**src/rtl/sync_fifo_pkg.sv**
```systemverilog
// ---------------------------------------------------------------------------
// sync_fifo_pkg
// Shared constants and helpers for the sync_fifo block:
//   DEF_WIDTH / DEF_DEPTH : default data width and storage depth
//   ptr_w()               : pointer width for a given depth (at least 1 bit)
//   ptr_inc()             : pointer increment that wraps DEPTH-1 -> 0
// ---------------------------------------------------------------------------
package sync_fifo_pkg;

    localparam int DEF_WIDTH = 8;
    localparam int DEF_DEPTH = 8;

    function automatic int ptr_w(input int depth);
        return (depth > 1) ? $clog2(depth) : 1;
    endfunction

    function automatic int unsigned ptr_inc(input int unsigned ptr,
                                            input int unsigned depth);
        return (ptr == depth - 32'd1) ? 32'd0 : ptr + 32'd1;
    endfunction

endpackage

```
**src/rtl/sync_fifo_mem.sv**
```systemverilog
// ---------------------------------------------------------------------------
// sync_fifo_mem
// DEPTH x WIDTH register array with one write port and one synchronous,
// registered read port. Storage is never cleared; only the read register is.
// Ports:
//   clk   : rising-edge clock
//   rst   : synchronous active-high reset (clears rdata only)
//   we    : write enable, waddr : write address, wdata : write data
//   re    : read enable,  raddr : read address,  rdata : registered read data
//           (holds its value when re is low)
// ---------------------------------------------------------------------------
module sync_fifo_mem #(
    parameter int WIDTH = 8,
    parameter int DEPTH = 8,
    parameter int AW    = 3
) (
    input  logic             clk,
    input  logic             rst,
    input  logic             we,
    input  logic [AW-1:0]    waddr,
    input  logic [WIDTH-1:0] wdata,
    input  logic             re,
    input  logic [AW-1:0]    raddr,
    output logic [WIDTH-1:0] rdata
);

    logic [WIDTH-1:0] mem [DEPTH];

    always_ff @(posedge clk) begin
        if (we) begin
            mem[waddr] <= wdata;
        end
    end

    always_ff @(posedge clk) begin
        if (rst) begin
            rdata <= '0;
        end else if (re) begin
            rdata <= mem[raddr];
        end
    end

endmodule

```
**src/rtl/sync_fifo.sv**
```systemverilog
// ---------------------------------------------------------------------------
// sync_fifo
// Single-clock FIFO with write-enable / read-enable handshake and a
// one-cycle registered read. Full and empty are told apart by an occupancy
// counter, so the pointers are plain DEPTH-modulo indices.
// Ports:
//   clk      : rising-edge clock
//   rst      : synchronous active-high reset
//   wr_en    : write request      wr_data  : write data
//   full     : no free entry (registered)
//   rd_en    : read request
//   rd_data  : registered read data, holds when no read is accepted
//   rd_valid : rd_data carries a word popped in the previous cycle
//   empty    : no stored entry (registered)
//   count    : stored entries, 0..DEPTH
// Optional (macro SYNC_FIFO_ERR_FLAGS_EN):
//   overflow  : sticky, set the cycle after wr_en while full
//   underflow : sticky, set the cycle after rd_en while empty
// ---------------------------------------------------------------------------
module sync_fifo
    import sync_fifo_pkg::*;
#(
    parameter  int WIDTH = DEF_WIDTH,
    parameter  int DEPTH = DEF_DEPTH,
    localparam int AW    = ptr_w(DEPTH)
) (
    input  logic             clk,
    input  logic             rst,
    input  logic             wr_en,
    input  logic [WIDTH-1:0] wr_data,
    output logic             full,
    input  logic             rd_en,
    output logic [WIDTH-1:0] rd_data,
    output logic             rd_valid,
    output logic             empty,
    output logic [AW:0]      count
`ifdef SYNC_FIFO_ERR_FLAGS_EN
    ,
    output logic             overflow,
    output logic             underflow
`endif
);

    logic [AW-1:0] wr_ptr;
    logic [AW-1:0] rd_ptr;
    logic          wr_acc;
    logic          rd_acc;
    logic [AW:0]   count_nxt;

    // Requests against a full/empty FIFO are dropped here, so nothing
    // downstream ever sees an illegal access.
    assign wr_acc = wr_en & ~full;
    assign rd_acc = rd_en & ~empty;

    always_comb begin
        count_nxt = count;
        if (wr_acc && !rd_acc) begin
            count_nxt = count + 1'b1;
        end else if (rd_acc && !wr_acc) begin
            count_nxt = count - 1'b1;
        end
    end

    always_ff @(posedge clk) begin
        if (rst) begin
            wr_ptr   <= '0;
            rd_ptr   <= '0;
            count    <= '0;
            empty    <= 1'b1;
            full     <= 1'b0;
            rd_valid <= 1'b0;
        end else begin
            if (wr_acc) begin
                wr_ptr <= AW'(ptr_inc(32'(wr_ptr), $unsigned(DEPTH)));
            end
            if (rd_acc) begin
                rd_ptr <= AW'(ptr_inc(32'(rd_ptr), $unsigned(DEPTH)));
            end
            count    <= count_nxt;
            // Flags come from the next count so they are valid in the same
            // cycle as the updated count.
            full     <= (count_nxt == (AW+1)'(DEPTH));
            empty    <= (count_nxt == '0);
            rd_valid <= rd_acc;
        end
    end

    // Accesses in the reset cycle are suppressed so reset discards them.
    sync_fifo_mem #(
        .WIDTH (WIDTH),
        .DEPTH (DEPTH),
        .AW    (AW)
    ) u_mem (
        .clk   (clk),
        .rst   (rst),
        .we    (wr_acc & ~rst),
        .waddr (wr_ptr),
        .wdata (wr_data),
        .re    (rd_acc & ~rst),
        .raddr (rd_ptr),
        .rdata (rd_data)
    );

`ifdef SYNC_FIFO_ERR_FLAGS_EN
    always_ff @(posedge clk) begin
        if (rst) begin
            overflow  <= 1'b0;
            underflow <= 1'b0;
        end else begin
            if (wr_en && full) begin
                overflow <= 1'b1;
            end
            if (rd_en && empty) begin
                underflow <= 1'b1;
            end
        end
    end
`endif

endmodule
```
**config.mk**
```make
export PLATFORM = asap7
export DESIGN_NAME = sync_fifo
export DESIGN_NICKNAME = d
export VERILOG_FILES = /design/src/rtl/sync_fifo_pkg.sv /design/src/rtl/sync_fifo_mem.sv /design/src/rtl/sync_fifo.sv
export SDC_FILE = /design/constraint.sdc
export NUM_CORES = 1
export LEC_CHECK = 0
export ABC_CLOCK_PERIOD_IN_PS = 410
export BUFFER_PORTS_ARGS = -buffer_cell BUFx2_ASAP7_75t_R
export CAP_MARGIN = 20
export CORE_MARGIN = 1.2
export CORE_UTILIZATION = 28
export CORNER = TC
export DETAILED_ROUTE_END_ITERATION = 8
export PLACE_DENSITY_LB_ADDON = 0.08
export SLEW_MARGIN = 5
export SYNTH_ARGS = -nofsm -noshare
export SYNTH_HDL_FRONTEND = slang
export SYNTH_HIERARCHICAL = 1
export SYNTH_MINIMUM_KEEP_SIZE = 0
export SYNTH_SLANG_ARGS = --single-unit
```
**constraint.sdc**
```tcl
# times in ps, capacitances in fF
create_clock -name clk -period 410 [get_ports clk]
set_input_delay 20.5 -clock clk [delete_from_list [all_inputs] [get_ports clk]]
set_output_delay 20.5 -clock clk [all_outputs]
set_load 1 [all_outputs]
```
# Yosys cells after proc, flatten, opt, wreduce, memory -nomap -nowiden
# Memory sizes are Yosys's and may differ from the RTL's. A register that Yosys moved wholly into a read port is not among the register bits.
# Cells that the tools add are included.
[totals]
elab_cells = 32
output_inout_bits = 15
ramBits = 64
reg_bits = 13
input_bits = 12
mem_count = 1
[classes]
n_eq_ne = 3
n_addsub = 4
n_mux = 6
reduce_logical = 5
n_bitwise = 7
[mem_list]
columns = ["name", "depth", "word_bits", "read_ports", "rd_ports_with_merged_regs", "write_ports", "line_no", "rtl"]
rows = [
  ["u_mem.mem", 8, 8, 1, 1, 1, "sync_fifo_mem.sv:27", "logic [WIDTH-1:0] mem [DEPTH];"],
]
[op_table]
columns = ["cell", "count"]
rows = [
  ["$mux W4", 2],
  ["$add A3 B1 Y3 const B", 2],
  ["$eq A3 B3 Y1 const B", 2],
  ["$mux W3", 2],
  ["$add A4 B1 Y4 const B", 1],
  ["$and A1 B1 Y1", 4],
  ["$eq A4 B4 Y1 const B", 1],
  ["$logic_not A4 Y1", 1],
  ["$sub A4 B1 Y4 const B", 1],
  ["$not A1 Y1", 3],
  ["$logic_and A1 B1 Y1", 2],
  ["$logic_not A1 Y1", 2],
  ["$mux W1", 2],
]

# Depth between registers and ports, before layout
# Gate-level depths: netlist (run 1).
[depth]
ltp_word = 7
mapped_depth = 8

# Modules after synthesis
# The synthesis (run 1) kept the hierarchy.
[modules_own_cells]
columns = ["mod", "area_each_um2", "cells_each", "n_inst"]
rows = [
  ["sync_fifo_mem", 48.653, 350, 1],
  ["sync_fifo", 10.556, 77, 1],
]

# Worst setup path before layout (run 1)
# Ideal clock, no wire load.
[synth_timing]
path_type = "register to register"
from = "register full"
to = "memory u_mem.mem[2][6]"
stages_incl_launch_ff = 9
required_ps = 392.5
path_slack_ps = 142.3
synth_period_minus_slack_ps = 267.7
path_buffers = 2
arrival_time_ps = 250.2
setup_time_ps = 17.5
path_cell_list = "DFFHQNx1 NAND2x2 NOR2x1 INVx2 OR4x1 BUFx6f BUFx12f NAND2x1 OA21x2"
[synth_via]
elab_chain_cells = 5
[synth_rtl]
columns = ["item", "line_no", "rtl"]
rows = [
  ["start: declaration", "sync_fifo.sv:31", "output logic full,"],
  ["start signal: assignment", "sync_fifo.sv:82", "full <= (count_nxt == (AW+1)'(DEPTH));"],
  ["$not A1 Y1", "sync_fifo.sv:52", "assign wr_acc = wr_en & ~full;"],
  ["$and A1 B1 Y1", "sync_fifo.sv:52", ""],
  ["$and A1 B1 Y1", "sync_fifo.sv:96", ".we (wr_acc & ~rst),"],
  ["$mux W1", "sync_fifo_mem.sv:30", "if (we) begin"],
  ["$mux W1 (implied by the code)", "sync_fifo_mem.sv:31", "mem[waddr] <= wdata;"],
  ["end: declaration", "sync_fifo_mem.sv:27", ""],
]
# No other way between the ends.

# Final worst setup path (run 1)
[layout_timing]
from = "register full"
to = "memory u_mem.mem[4][0]"
# Same word-level chain as after synthesis.

==> results of run 1 <==
## kinds of logic (layout without fill, tap and decap cells)
kind of cell / after synthesis / count (layout)
and+or+nand+nor: 144 / 144
AOI/OAI and AO/OA: 137 / 137
DFF: 85 / 85
buffers and inverters: 56 / 85
xor gates and xnor gates: 5 / 5
## worst min-delay path by stage
stage,start,endpoint
after floorplan,wr_data[5],u_mem/mem[0][5]$_DFFE_PP_
after global placement,wr_data[2],u_mem/mem[0][2]$_DFFE_PP_
after detailed placement,wr_data[2],u_mem/mem[6][2]$_DFFE_PP_
after CTS,wr_data[2],u_mem/mem[7][2]$_DFFE_PP_
after global routing,wr_data[5],u_mem/mem[0][5]$_DFFE_PP_
final,wr_data[5],u_mem/mem[5][5]$_DFFE_PP_
## worst min-delay path: stages
cell and delay [ps]:
BUFx2 15, BUFx2 26, AO21x1 25
## repair_timing
action	CTS	global route
hold buffers	11	2
endpoints found under the hold margin	67	4
setup buffers	0	0
## layout make-up
| type | instances | area share [%] |
|---|---|---|
| well taps | 106 | 4.902 |
| flip-flops and latches | 85 | 39.31 |
| multi-input cells | 286 | 45.76 |
| clock buffers | 13 | 2.705 |
| clock inverters | 2 | 0.2312 |
| inverters | 29 | 2.312 |
| repair buffers | 41 | 4.786 |
## placed cells by master (no fill, tap or decap), types with 5 or more instances in the layout
cell      count
NAND2x1      21
XNOR2x2       5
INVx1        23
OAI21x1      34
AO21x1       53
AO222x2       8
BUFx4         9
DFFHQNx1     85
AND3x1        7
OA21x2       24
AND4x2        5
NOR2x1       53
AOI21x1      10
BUFx2        39
AND2x2       13
OR2x2        30
## power by group
part	internal, uW	switching [uW]
registers	320	36.2
logic	110	88.8
clock network	79.1	87.0
## routing by layer
| metal | GRT usage, % | share of wire [%] |
|---|---|---|
| M2 | 13.01 | 50 |
| M3 | 8.572 | 42 |
| M4 | 1.302 | 5.1 |
| M5 | 1.721 | 2.2 |
| M6 | 0 | 0 |
| M7 | 0 | 0 |
## registers in the layout, indices dropped and copies added, names as in the netlist
| signal | cells |
|---|---|
| rd_valid | 1 |
| u_mem/rdata | 8 |
| u_mem/mem | 64 |
| empty | 1 |
| count | 4 |
| full | 1 |
| rd_ptr | 3 |
| wr_ptr | 3 |
## stage by stage
| stage | worst slack [ps] | cell area (sq um) | hold WS (ps) |
|---|---|---|---|
| floorplan | 142.3 | 59.21 | 28.70 |
| global placement | 104.2 | 60.26 | 59.00 |
| detailed placement | 100.9 | 60.26 | 58.61 |
| CTS | 99.04 | 62.91 | 0.3216 |
| global route | 83.56 | 63.06 | 0.06663 |
| finish | 99.48 | 63.06 | 3.832 |
==> reports/qor_table.md, run 1 <==
| Step | Result | This run |
| --- | --- | --- |
| global routing | Total grt overflow | 0 |
| synthesis | Adder-cell area share of the yosys netlist | 0% |
| hold path | HP Class | in2reg |
| finish | Area of combinational cells with multiple inputs | 28.85 sq um |
| setup path | CP arrival | 362 ps |
| timing | Unrepaired setup endpoints after global routing | false |
| route | DRC Markers | 0 |
| route | First-iteration detailed-routing DRC count | 62 |
| clock network | Insertion delay of the later-clocked pin in the worst-skew pair | 66 ps |
| synthesis | Net count after synthesis | 439 |
| setup path | Critical Path Fanout Max | 16 |
| route | Ratio of routed vias to standard cells | 6.352 |
| finish | Fillers | 979 |
| timing | Worst setup skew after layout | 5.143 ps |
| floorplan | Die X-Extent | 16.94 microns |
| route | Routed length per instance | 2.066 microns |
| setup path | R2R depth | 6 |
| setup path | Cell class contributing the biggest share of worst-path delay | simple AND/OR/NAND/NOR gates |
| synthesis | Number of storage elements in the synthesis netlist | 85 |
| power and ir drop | Maximum resistive drop on vdd | 0.002066 V |
| setup path | Worst r2r dst | u_mem/mem[4][0]$_DFFE_PP_ |
| timing | Max Clock Freq | 3220 MHz |
| synthesis | Yosys top cell area share | 41.86% |
| synthesis | Dominant combinational cell family by area after synthesis | compound AO/OA/AOI/OAI gates |
| global routing | Number of global-route vias before repair | 3166 |
| power and ir drop | Total chip power | 720.5 uW |
| route | Routed WL | 1161 microns |
| timing | Final worst path period share | 75.74% |
| synthesis | Number of distinct library cells after synthesis | 36 |
| timing | Relative slew margins | 48.47% |
| place | Port Buf Inserts | 26 |
| setup path | Required time worst endpoint | 462 ps |
| synthesis | Synth warnings | 33 |
| timing | Final critical path time including I/O delays and setup | 310.5 ps |
| setup path | Endpoint class of the critical path | flop |
| clock network | Clock tree from TritonCTS | done |
| setup path | Critical Path Start Type | flop |
| setup path | Slowest stage delay, CP | 87 ps |
| place | Final HPWL from detailed placement | 764.4 microns |
| clock network | Number of gates resized after cts | 0 |
| clock network | Clock slew seen by the registers of the worst setup and hold paths | 29 ps |
| synthesis | Cells taking the most area after synthesis | DFFHQNx1, AO21x1, NOR2x1 |
| finish | Non-filler cells, final | 562 |
| floorplan | Initial standard-cell utilization of the core | 28.59% |
| timing | Final count of hold timing violations | 0 |
| global routing | GRT Util Overall | 5.002% |
| floorplan | Std-Cell Core Area | 207.1 sq um |
| setup path | CP Capture Point | u_mem/mem[4][0]$_DFFE_PP_ |
| synthesis | Fraction of registers with async set or reset after synthesis | 0% |
| finish | Ant. Diodes | 0 |
| synthesis | Mapped Area | 59.21 sq um |
| setup path | Crit Path Class | reg2reg |
| global routing | Global-route wire length before repair | 1728 microns |
| finish | Fin util | 30.45% |
| synthesis | Share of the synthesized area in compound gates (AO/OA/AOI/OAI) | 24.72% |
| route | Pre-Repair DR Iteration Count | 3 |
| outcome | Run status | finished, final reports clean |
| synthesis | Proportion of synthesized chip area in sequential cells | 41.86% |
| place | Weighted congestion at the end of routability-driven global placement | 0.5186 |
| setup path | Cells along the critical path | NAND2x2, NOR2x1, INVx2, OR4x1, NAND2x1, OA21x2 |
| setup path | Critical Path Source | full$_SDFF_PP0_ |
| synthesis | Xor/xnor cell area share of the yosys netlist | 1.354% |
| clock network | Buffer depth of the longest clock path | 2 |
| timing | Max Transition Viols Final | 0 |
| synthesis | Post-Syn Instances | 427 |
| timing | Pin slew with the least headroom to its limit | 164.9 ps |
| setup path | Number of buffer and inverter stages on the critical path | 1 |
| setup path | WP depth | 6 |
| synthesis | Dominant cell type by area after synthesis | DFFHQNx1 |
| finish | P&R area growth vs syn | 6.502% |
| finish | Share of layout cells above drive strength 1 | 34.87% |
| synthesis | Most common library cells after synthesis | DFFHQNx1, AO21x1, NOR2x1 |
| synthesis | Most repeated cell in the gate-level netlist after synthesis | DFFHQNx1 |
| floorplan | Area enclosed by the die boundary | 287.0 sq um |
| clock network | Number of clock sinks | 85 |
| route | M2 wire length | 581 microns |
| clock network | Num CTS Buffers | 9 |
| timing | TNS Setup | 0 ps |
| setup path | Reg-to-reg slack, setup | 99 ps |
| synthesis | Simple-gate area share of the yosys netlist | 22.65% |
| flow run | Number of maximum-capacitance constraint violations | 0 |
| route | Count of antenna-violating nets left after detailed routing | 0 |
| place | Total instance count after detailed placement | 534 |
| power and ir drop | Static leakage | 0.05407 uW |
| global routing | Largest net degree at the start of global routing | 35 |
| finish | Nets | 464 |
| synthesis | Predominant post-synthesis flop cell | DFFHQNx1 |
| setup path | Critical-path top delay cell | OR4x1 |
| timing | Setup violations, final | 0 |
| route | M4 WL post-DR | 59 microns |
| clock network | Number of H-tree levels | 3 |
| clock network | Root buf cell | BUFx4 |
| synthesis | Average size of a mapped cell | 0.1387 sq um |
| floorplan | I/O Pins | 27 |
| floorplan | Row count | 53 |
| route | Routed length on M3 | 493 microns |
| floorplan | Die Y-Extent | 16.94 microns |
| setup path | Worst reg2reg path startpoint | full$_SDFF_PP0_ |
| hold path | Worst hold path cell count | 3 |
| finish | Sequential cell area | 24.79 sq um |
| power and ir drop | Cell Pwr Density | 11430 nW/um^2 |
| route | Number of vias in the routed layout | 3570 |
Power figures use the tool's default switching activity.
==> run 2: changes to the inputs <==
Settings changed: ABC_CLOCK_PERIOD_IN_PS 410 to 250.
Clock period 410 ps to 250 ps, I/O delays scaled along.
==> reports/qor_table.md, run 2 (same netlist as run 1, synthesis figures left out) <==
| Step | Result | This run | Change |
| --- | --- | --- | --- |
| floorplan | Die X-Extent | 16.94 microns | unchanged |
| hold path | HP Class | in2reg | unchanged |
| finish | Commonest non-fill, non-tap cell in the layout | DFFHQNx1 | unchanged |
| setup path | Worst path most repeated cell | BUFx6f |  |
| finish | Biggest register | u_mem/mem | unchanged |
| place | Placed Area | 62.18 sq um | was 60.26 sq um |
| timing | Unrepaired setup endpoints after global routing | false | unchanged |
| timing | Max Clock Freq | 4156 MHz | was 3220 MHz |
| clock network | Number of H-tree levels | 3 | unchanged |
| setup path | Required time worst endpoint | 312 ps | was 462 ps |
| timing | Worst setup skew after layout | 4.859 ps | was 5.143 ps |
| timing | Pin slew with the least headroom to its limit | 93.44 ps | was 164.9 ps |
| floorplan | Initial standard-cell utilization of the core | 28.59% | unchanged |
| finish | Nets | 489 | was 464 |
| place | Port Buf Inserts | 26 | unchanged |
| finish | Commonest cells after routing, fill and taps aside | DFFHQNx1, AO21x1, NOR2x1, BUFx2, OAI21x1 | was DFFHQNx1, NOR2x1, AO21x1, BUFx2, OAI21x1 |
| floorplan | I/O Pins | 27 | unchanged |
| clock network | Number of gates resized after cts | 0 | unchanged |
| clock network | Clock slew seen by the registers of the worst setup and hold paths | 28 ps | was 29 ps |
| timing | TNS Setup | 0 ps | unchanged |
| clock network | Insertion delay of the later-clocked pin in the worst-skew pair | 66 ps | about the same |
| timing | Final critical path time including I/O delays and setup | 240.6 ps | was 310.5 ps |
| floorplan | Row count | 53 | unchanged |
| floorplan | Std-Cell Core Area | 207.1 sq um | unchanged |
| setup path | Critical-path top delay cell | DFFHQNx1 | was OR4x1 |
| power and ir drop | Static leakage | 0.05873 uW | was 0.05407 uW |
| place | Weighted congestion at the end of routability-driven global placement | 0.5299 | was 0.5186 |
| setup path | Critical Path Fanout Max | 17 | was 16 |
| global routing | Largest net degree at the start of global routing | 18 | was 35 |
| route | Pre-Repair DR Iteration Count | 3 | unchanged |
| route | DRC Markers | 0 | unchanged |
| clock network | Number of clock sinks | 85 | unchanged |
| setup path | Critical Path Start Type | flop | unchanged |
| timing | Hold WS | 4.826 ps | was 3.832 ps |
| setup path | Worst r2r dst | u_mem/rdata[2]$_SDFFE_PP0P_ | was u_mem/mem[4][0]$_DFFE_PP_ |
| route | First-iteration detailed-routing DRC count | 37 | was 62 |
| route | Number of vias in the routed layout | 3696 | was 3570 |
| route | Ratio of routed vias to standard cells | 6.286 | was 6.352 |
| clock network | Root buf cell | BUFx4 | unchanged |
| finish | P&R area growth vs syn | 10.93% | was 6.502% |
| finish | Final design area excluding fillers | 65.68 sq um | was 63.06 sq um |
| finish | Fillers | 969 | was 979 |
| power and ir drop | Cell Pwr Density | 18300 nW/um^2 | was 11430 nW/um^2 |
| timing | Max Transition Viols Final | 0 | unchanged |
| clock network | Num CTS Buffers | 9 | unchanged |
| finish | Ant. Diodes | 0 | unchanged |
| setup path | CP arrival | 303 ps | was 362 ps |
| place | Final HPWL from detailed placement | 853.9 microns | was 764.4 microns |
| power and ir drop | Maximum resistive drop on vdd | 0.003370 V | was 0.002066 V |
| hold path | Worst hold path cell count | 5 | was 3 |
| finish | Largest registers | u_mem/mem x64, u_mem/rdata x8, count x4 | unchanged |
| route | Count of antenna-violating nets left after detailed routing | 0 | unchanged |
| global routing | GRT Util Overall | 5.287% | was 5.002% |
| timing | Final worst path period share | 96.24% | was 75.74% |
| route | Routed length per instance | 2.041 microns | was 2.066 microns |
| clock network | Clock tree from TritonCTS | done | unchanged |
| flow run | Number of maximum-capacitance constraint violations | 0 | unchanged |
| setup path | R2R depth | 7 | was 6 |
| outcome | Run status | finished, final reports clean | unchanged |
| global routing | Total grt overflow | 0 | unchanged |
| timing | Relative slew margins | 70.80% | was 48.47% |
| setup path | Slowest stage delay, CP | 59 ps | was 87 ps |
| floorplan | Die Y-Extent | 16.94 microns | unchanged |
| timing | Setup violations, final | 0 | unchanged |
| finish | Number of flip-flops in the largest register | 64 | unchanged |
| timing | Final count of hold timing violations | 0 | unchanged |
| setup path | Reg-to-reg slack, setup | 9 ps | was 99 ps |
| setup path | Endpoint class of the critical path | flop | unchanged |
| global routing | Number of global-route vias before repair | 3417 | was 3166 |
| global routing | Global-route wire length before repair | 1851 microns | was 1728 microns |
| finish | Non-filler cells, final | 588 | was 562 |
| setup path | Cells along the critical path | INVx1, BUFx6f, BUFx6f, OR2x2, OAI21x1, AO222x2, OA21x2 | was NAND2x2, NOR2x1, INVx2, OR4x1, NAND2x1, OA21x2 |
| place | Total instance count after detailed placement | 550 | was 534 |
| hold path | Hold-critical path endpoint | rd_ptr[0]$_SDFFE_PP0P_ | was u_mem/mem[5][5]$_DFFE_PP_ |
| floorplan | Area enclosed by the die boundary | 287.0 sq um | unchanged |
| setup path | Crit Path Class | reg2reg | unchanged |
| finish | Fin util | 31.72% | was 30.45% |
| hold path | Worst hold start | rd_en | was wr_data[5] |
| clock network | Buffer depth of the longest clock path | 2 | unchanged |
| finish | Share of layout cells above drive strength 1 | 38.59% | was 34.87% |
| route | Routed WL | 1200 microns | was 1161 microns |
| setup path | Worst reg2reg path startpoint | rd_ptr[0]$_SDFFE_PP0P_ | was full$_SDFF_PP0_ |
[run 2: where the power goes]
group / total [uW] / switching, uW / internal (uW)
registers: 584 / 59.5 / 524
logic: 345 / 149 / 196
clock network: 273 / 147 / 126
total: 1200 / 356 / 846
[run 2: worst max-delay path by stage]
stage                                start                          end  slack (ps)  depth (start not counted)
CTS                 rd_ptr[0]$_SDFFE_PP0P_  u_mem/rdata[2]$_SDFFE_PP0P_          11                          7
finish              rd_ptr[0]$_SDFFE_PP0P_  u_mem/rdata[2]$_SDFFE_PP0P_           9                          7
detailed placement  wr_ptr[0]$_SDFFE_PP0P_    u_mem/mem[6][5]$_DFFE_PP_          14                          4
floorplan                  full$_SDFF_PP0_    u_mem/mem[2][6]$_DFFE_PP_          -9                          8
global placement           full$_SDFF_PP0_    u_mem/mem[4][3]$_DFFE_PP_          17                          7
global route        rd_ptr[0]$_SDFFE_PP0P_  u_mem/rdata[2]$_SDFFE_PP0P_           2                          7
[run 2: final cells by class]
cell class                 instances  area, sq um  share of cell area [%]
inverter                          29        1.458                   2.220
timing repair buffer              66        5.540                   8.435
tap                              106        3.091                   4.706
clock inverter                     3       0.2916                  0.4440
multi-input combinational        286        28.91                   44.02
sequential                        85        24.79                   37.74
clock buffer                      13        1.604                   2.442
[run 2: what timing repair did]
action | CTS | global route
hold endpoints to repair | 74 | 0
setup buffers | 0 | 0
hold buffers | 22 | 0
[run 2: critical path, delay by kind of cell, from the launching register on]
family	cells	cell delay (ps)
AO/OA/AOI/OAI	3	79
buffers and inverters	3	69
flip-flops	1	59
AND/OR/NAND/NOR	1	24
[run 2: per-layer routing]
layer | wire length (microns) | vias to the layer above | part of all wire [%] | GRT usage [%]
M7 | 0 | - | 0 | 0
M6 | 0 | 0 | 0 | 0
M5 | 30 | 0 | 2.5 | 1.863
M4 | 53 | 26 | 4.4 | 1.260
M3 | 505 | 113 | 42 | 8.993
M2 | 610 | 2027 | 51 | 13.89
M1 | - | 1530 | - | -
[run 2: stage by stage]
step | total power, uW | worst slack [ps]
detailed placement | 943.2 | 14.17
CTS | 1211 | 10.86
finish | 1202 | 9.390
global placement | 944.4 | 16.77
floorplan | 891.1 | -8.503
global route | 1245 | 2.306
==> run 3: changes to the inputs <==
Settings changed: ABC_AREA set to 1.
==> reports/qor_table.md, run 3 <==
| Step | Result | This run | Change |
| --- | --- | --- | --- |
| clock network | Hold Buf Count CTS | 20 | was 22 |
| timing | Worst setup skew after layout | 4.078 ps | was 4.859 ps |
| timing | Pin slew with the least headroom to its limit | 96.60 ps | was 93.44 ps |
| finish | Fin util | 30.92% | was 31.72% |
| route | DRC Markers | 0 | unchanged |
| synthesis | Number of distinct library cells after synthesis | 28 | was 36 |
| floorplan | Die Y-Extent | 17.41 microns | was 16.94 microns |
| finish | Share of layout cells above drive strength 1 | 26.89% | was 38.59% |
| place | Weighted congestion at the end of routability-driven global placement | 0.5244 | was 0.5299 |
| setup path | Crit Path Class | reg2reg | unchanged |
| setup path | Number of buffer and inverter stages on the critical path | 3 | unchanged |
| clock network | Number of setup buffers added after CTS | 0 | unchanged |
| setup path | Critical-path top delay cell | DFFHQNx1 | unchanged |
| synthesis | Synth warnings | 33 | unchanged |
| finish | Fillers | 1055 | was 969 |
| setup path | Slowest stage delay, CP | 62 ps | was 59 ps |
| synthesis | Dominant cell type by area after synthesis | DFFHQNx1 | unchanged |
| synthesis | Most common library cells after synthesis | DFFHQNx1, NAND2x1, NOR2x1 | was DFFHQNx1, AO21x1, NOR2x1 |
| finish | Ant. Diodes | 0 | unchanged |
| floorplan | Std-Cell Core Area | 222.1 sq um | was 207.1 sq um |
| clock network | Insertion delay of the later-clocked pin in the worst-skew pair | 65 ps | was 66 ps |
| route | Routed length on M3 | 612 microns | was 505 microns |
| finish | Number of flip-flops in the largest register | 64 | unchanged |
| route | Routed length per instance | 2.000 microns | was 2.041 microns |
| setup path | Worst path most repeated cell | INVx1 | was BUFx6f |
| finish | P&R area growth vs syn | 8.850% | was 10.93% |
| timing | Setup violations, final | 0 | unchanged |
| synthesis | Net count after synthesis | 488 | was 439 |
| setup path | Required time worst endpoint | 304 ps | was 312 ps |
| finish | Commonest cells after routing, fill and taps aside | DFFHQNx1, NAND2x1, NOR2x1, AOI21x1, BUFx2 | was DFFHQNx1, AO21x1, NOR2x1, BUFx2, OAI21x1 |
| clock network | Number of H-tree levels | 3 | unchanged |
| route | Pre-Repair DR Iteration Count | 2 | was 3 |
| synthesis | Proportion of synthesized chip area in sequential cells | 39.28% | was 41.86% |
| route | Ratio of routed vias to standard cells | 6.171 | was 6.286 |
| global routing | Number of global-route vias before repair | 3782 | was 3417 |
| floorplan | Area enclosed by the die boundary | 303.2 sq um | was 287.0 sq um |
| route | Number of vias in the routed layout | 3937 | was 3696 |
| clock network | Clock tree from TritonCTS | done | unchanged |
| route | M4 WL post-DR | 36 microns | was 53 microns |
| timing | TNS Setup | 0 ps | unchanged |
| synthesis | Post-Syn Instances | 476 | was 427 |
| clock network | Root buf cell | BUFx4 | unchanged |
| flow run | Number of maximum-capacitance constraint violations | 0 | unchanged |
| route | First-iteration detailed-routing DRC count | 60 | was 37 |
| place | Final HPWL from detailed placement | 865.8 microns | was 853.9 microns |
| synthesis | Average size of a mapped cell | 0.1326 sq um | was 0.1387 sq um |
| floorplan | I/O Pins | 27 | unchanged |
| clock network | Buffer depth of the longest clock path | 2 | unchanged |
| setup path | Critical Path Start Type | flop | unchanged |
| floorplan | Initial standard-cell utilization of the core | 28.41% | was 28.59% |
| timing | Final critical path time including I/O delays and setup | 237.1 ps | was 240.6 ps |
| setup path | Endpoint class of the critical path | flop | unchanged |
| place | Port Buf Inserts | 26 | unchanged |
| global routing | Total grt overflow | 0 | unchanged |
| global routing | Global-route wire length before repair | 2011 microns | was 1851 microns |
| global routing | Largest net degree at the start of global routing | 35 | was 18 |
| finish | Biggest register | u_mem/mem | unchanged |
| outcome | Run status | finished, final reports clean | unchanged |
| synthesis | Fraction of registers with async set or reset after synthesis | 0% | unchanged |
| finish | Final design area excluding fillers | 68.69 sq um | was 65.68 sq um |
| timing | Relative slew margins | 69.81% | was 70.80% |
| route | Count of antenna-violating nets left after detailed routing | 0 | unchanged |
| synthesis | Number of storage elements in the synthesis netlist | 85 | unchanged |
| timing | Final worst path period share | 94.82% | was 96.24% |
| route | M2 wire length | 591 microns | was 610 microns |
| synthesis | Mapped Area | 63.10 sq um | was 59.21 sq um |
| route | Routed WL | 1276 microns | was 1200 microns |
| synthesis | Yosys top cell area share | 39.28% | was 41.86% |
| timing | Hold WS | 9.650 ps | was 4.826 ps |
| synthesis | Cells taking the most area after synthesis | DFFHQNx1, NAND2x1, AOI21x1 | was DFFHQNx1, AO21x1, NOR2x1 |
| finish | Commonest non-fill, non-tap cell in the layout | DFFHQNx1 | unchanged |
| power and ir drop | Maximum resistive drop on vdd | 0.003195 V | was 0.003370 V |
| timing | Max Transition Viols Final | 0 | unchanged |
| place | Placed Area | 65.79 sq um | was 62.18 sq um |
| timing | Max Clock Freq | 4219 MHz | was 4156 MHz |
| power and ir drop | Cell Pwr Density | 16880 nW/um^2 | was 18300 nW/um^2 |
| setup path | Cell class contributing the biggest share of worst-path delay | buffers and inverters | was compound AO/OA/AOI/OAI gates |
| finish | Nets | 536 | was 489 |
| setup path | Cells along the critical path | INVx1, INVx1, OR3x1, BUFx6f, NAND2x1, OA21x2 | was INVx1, BUFx6f, BUFx6f, OR2x2, OAI21x1, AO222x2, OA21x2 |
| synthesis | Most repeated cell in the gate-level netlist after synthesis | DFFHQNx1 | unchanged |
| global routing | GRT Util Overall | 5.364% | was 5.287% |
| synthesis | Predominant post-synthesis flop cell | DFFHQNx1 | unchanged |
| clock network | Num CTS Buffers | 9 | unchanged |
| timing | Unrepaired setup endpoints after global routing | false | unchanged |
| clock network | Number of gates resized after cts | 0 | unchanged |
| hold path | HP Class | in2reg | unchanged |
| setup path | CP arrival | 291 ps | was 303 ps |
| floorplan | Die X-Extent | 17.41 microns | was 16.94 microns |
| setup path | Critical Path Fanout Max | 10 | was 17 |
| clock network | Number of clock sinks | 85 | unchanged |
| floorplan | Row count | 55 | was 53 |
| power and ir drop | Static leakage | 0.05955 uW | was 0.05873 uW |
| timing | Final count of hold timing violations | 0 | unchanged |
| finish | Largest registers | u_mem/mem x64, u_mem/rdata x8, count x4 | unchanged |
| clock network | Clock slew seen by the registers of the worst setup and hold paths | 26 ps | was 28 ps |
[run 3: cell count changes in the layout (fill, tap and decap cells not counted), moves of 5 or more]
cell	before	now
OAI21x1	34	22
NOR2x1	52	57
OR2x2	30	0
XNOR2x2	5	0
OA21x2	24	32
AO21x1	53	33
INVx1	23	33
AO222x2	8	0
NAND2x1	21	82
AOI21x1	10	55
AND2x2	13	3
[run 3: layer usage]
layer / GRT usage (%) / up-vias / share of wire, %
M1: - / 1623 / -
M2: 12.63 / 2183 / 46
M3: 10.51 / 96 / 48
M4: 1.134 / 35 / 2.8
M5: 1.830 / 0 / 2.7
M6: 0 / 0 / 0
M7: 0 / - / 0
[run 3: final timing paths]
path | from | to | slack, ps | cells past startpoint
worst max-delay path | wr_ptr[1]$_SDFFE_PP0P_ | u_mem/mem[3][1]$_DFFE_PP_ | 13 | 6
worst max register to register | wr_ptr[1]$_SDFFE_PP0P_ | u_mem/mem[3][1]$_DFFE_PP_ | 13 | 6
worst min register to register | u_mem/mem[5][4]$_DFFE_PP_ | u_mem/mem[5][4]$_DFFE_PP_ | 66 | 2
worst min-delay path | wr_en | wr_ptr[0]$_SDFFE_PP0P_ | 10 | 5
[run 3: tightest hold or removal path, stage by stage]
cell     delay [ps]
BUFx2            16
NAND2x2          11
BUFx3            25
NAND2x1          10
AND3x1           16
[run 3: area by class of cell]
| class | count | area [sq um] | share of cell area (%) |
|---|---|---|---|
| Sequential cell | 85 | 24.79 | 36.09 |
| Multi-Input combinational cell | 320 | 31.51 | 45.87 |
| Clock buffer | 14 | 1.371 | 1.995 |
| Timing Repair Buffer | 66 | 5.686 | 8.278 |
| Tap cell | 110 | 3.208 | 4.670 |
| Inverter | 42 | 2.056 | 2.993 |
| Clock inverter | 1 | 0.07290 | 0.1061 |
[run 3: metrics by stage]
stage                     total power (uW)  instances  setup WS (ps)
after floorplan                      900.6        476          1.038
after detailed placement             943.8        603          15.20
after global placement               945.5        603          15.31
final                                 1159        638          12.95
after CTS                             1169        638          14.82
after global routing                  1205        638          3.591
[run 3: cells by family (layout without fill, tap and decap cells)]
family,after synthesis,after routing,synth area share [%]
simple gates,167,167,23.87
xor+xnor,3,3,0.7856
flops,85,85,39.28
compound gates,150,150,25.28
buf+inv,71,123,10.79
[run 3: where the power goes]
| part | leakage (uW) | total (uW) | internal (uW) | switching, uW |
|---|---|---|---|---|
| clock | 0.00163 | 231 | 92.9 | 138 |
| sequential | 0.0189 | 583 | 522 | 60.7 |
| combinational | 0.0391 | 345 | 163 | 182 |
| total | 0.0595 | 1160 | 778 | 381 |
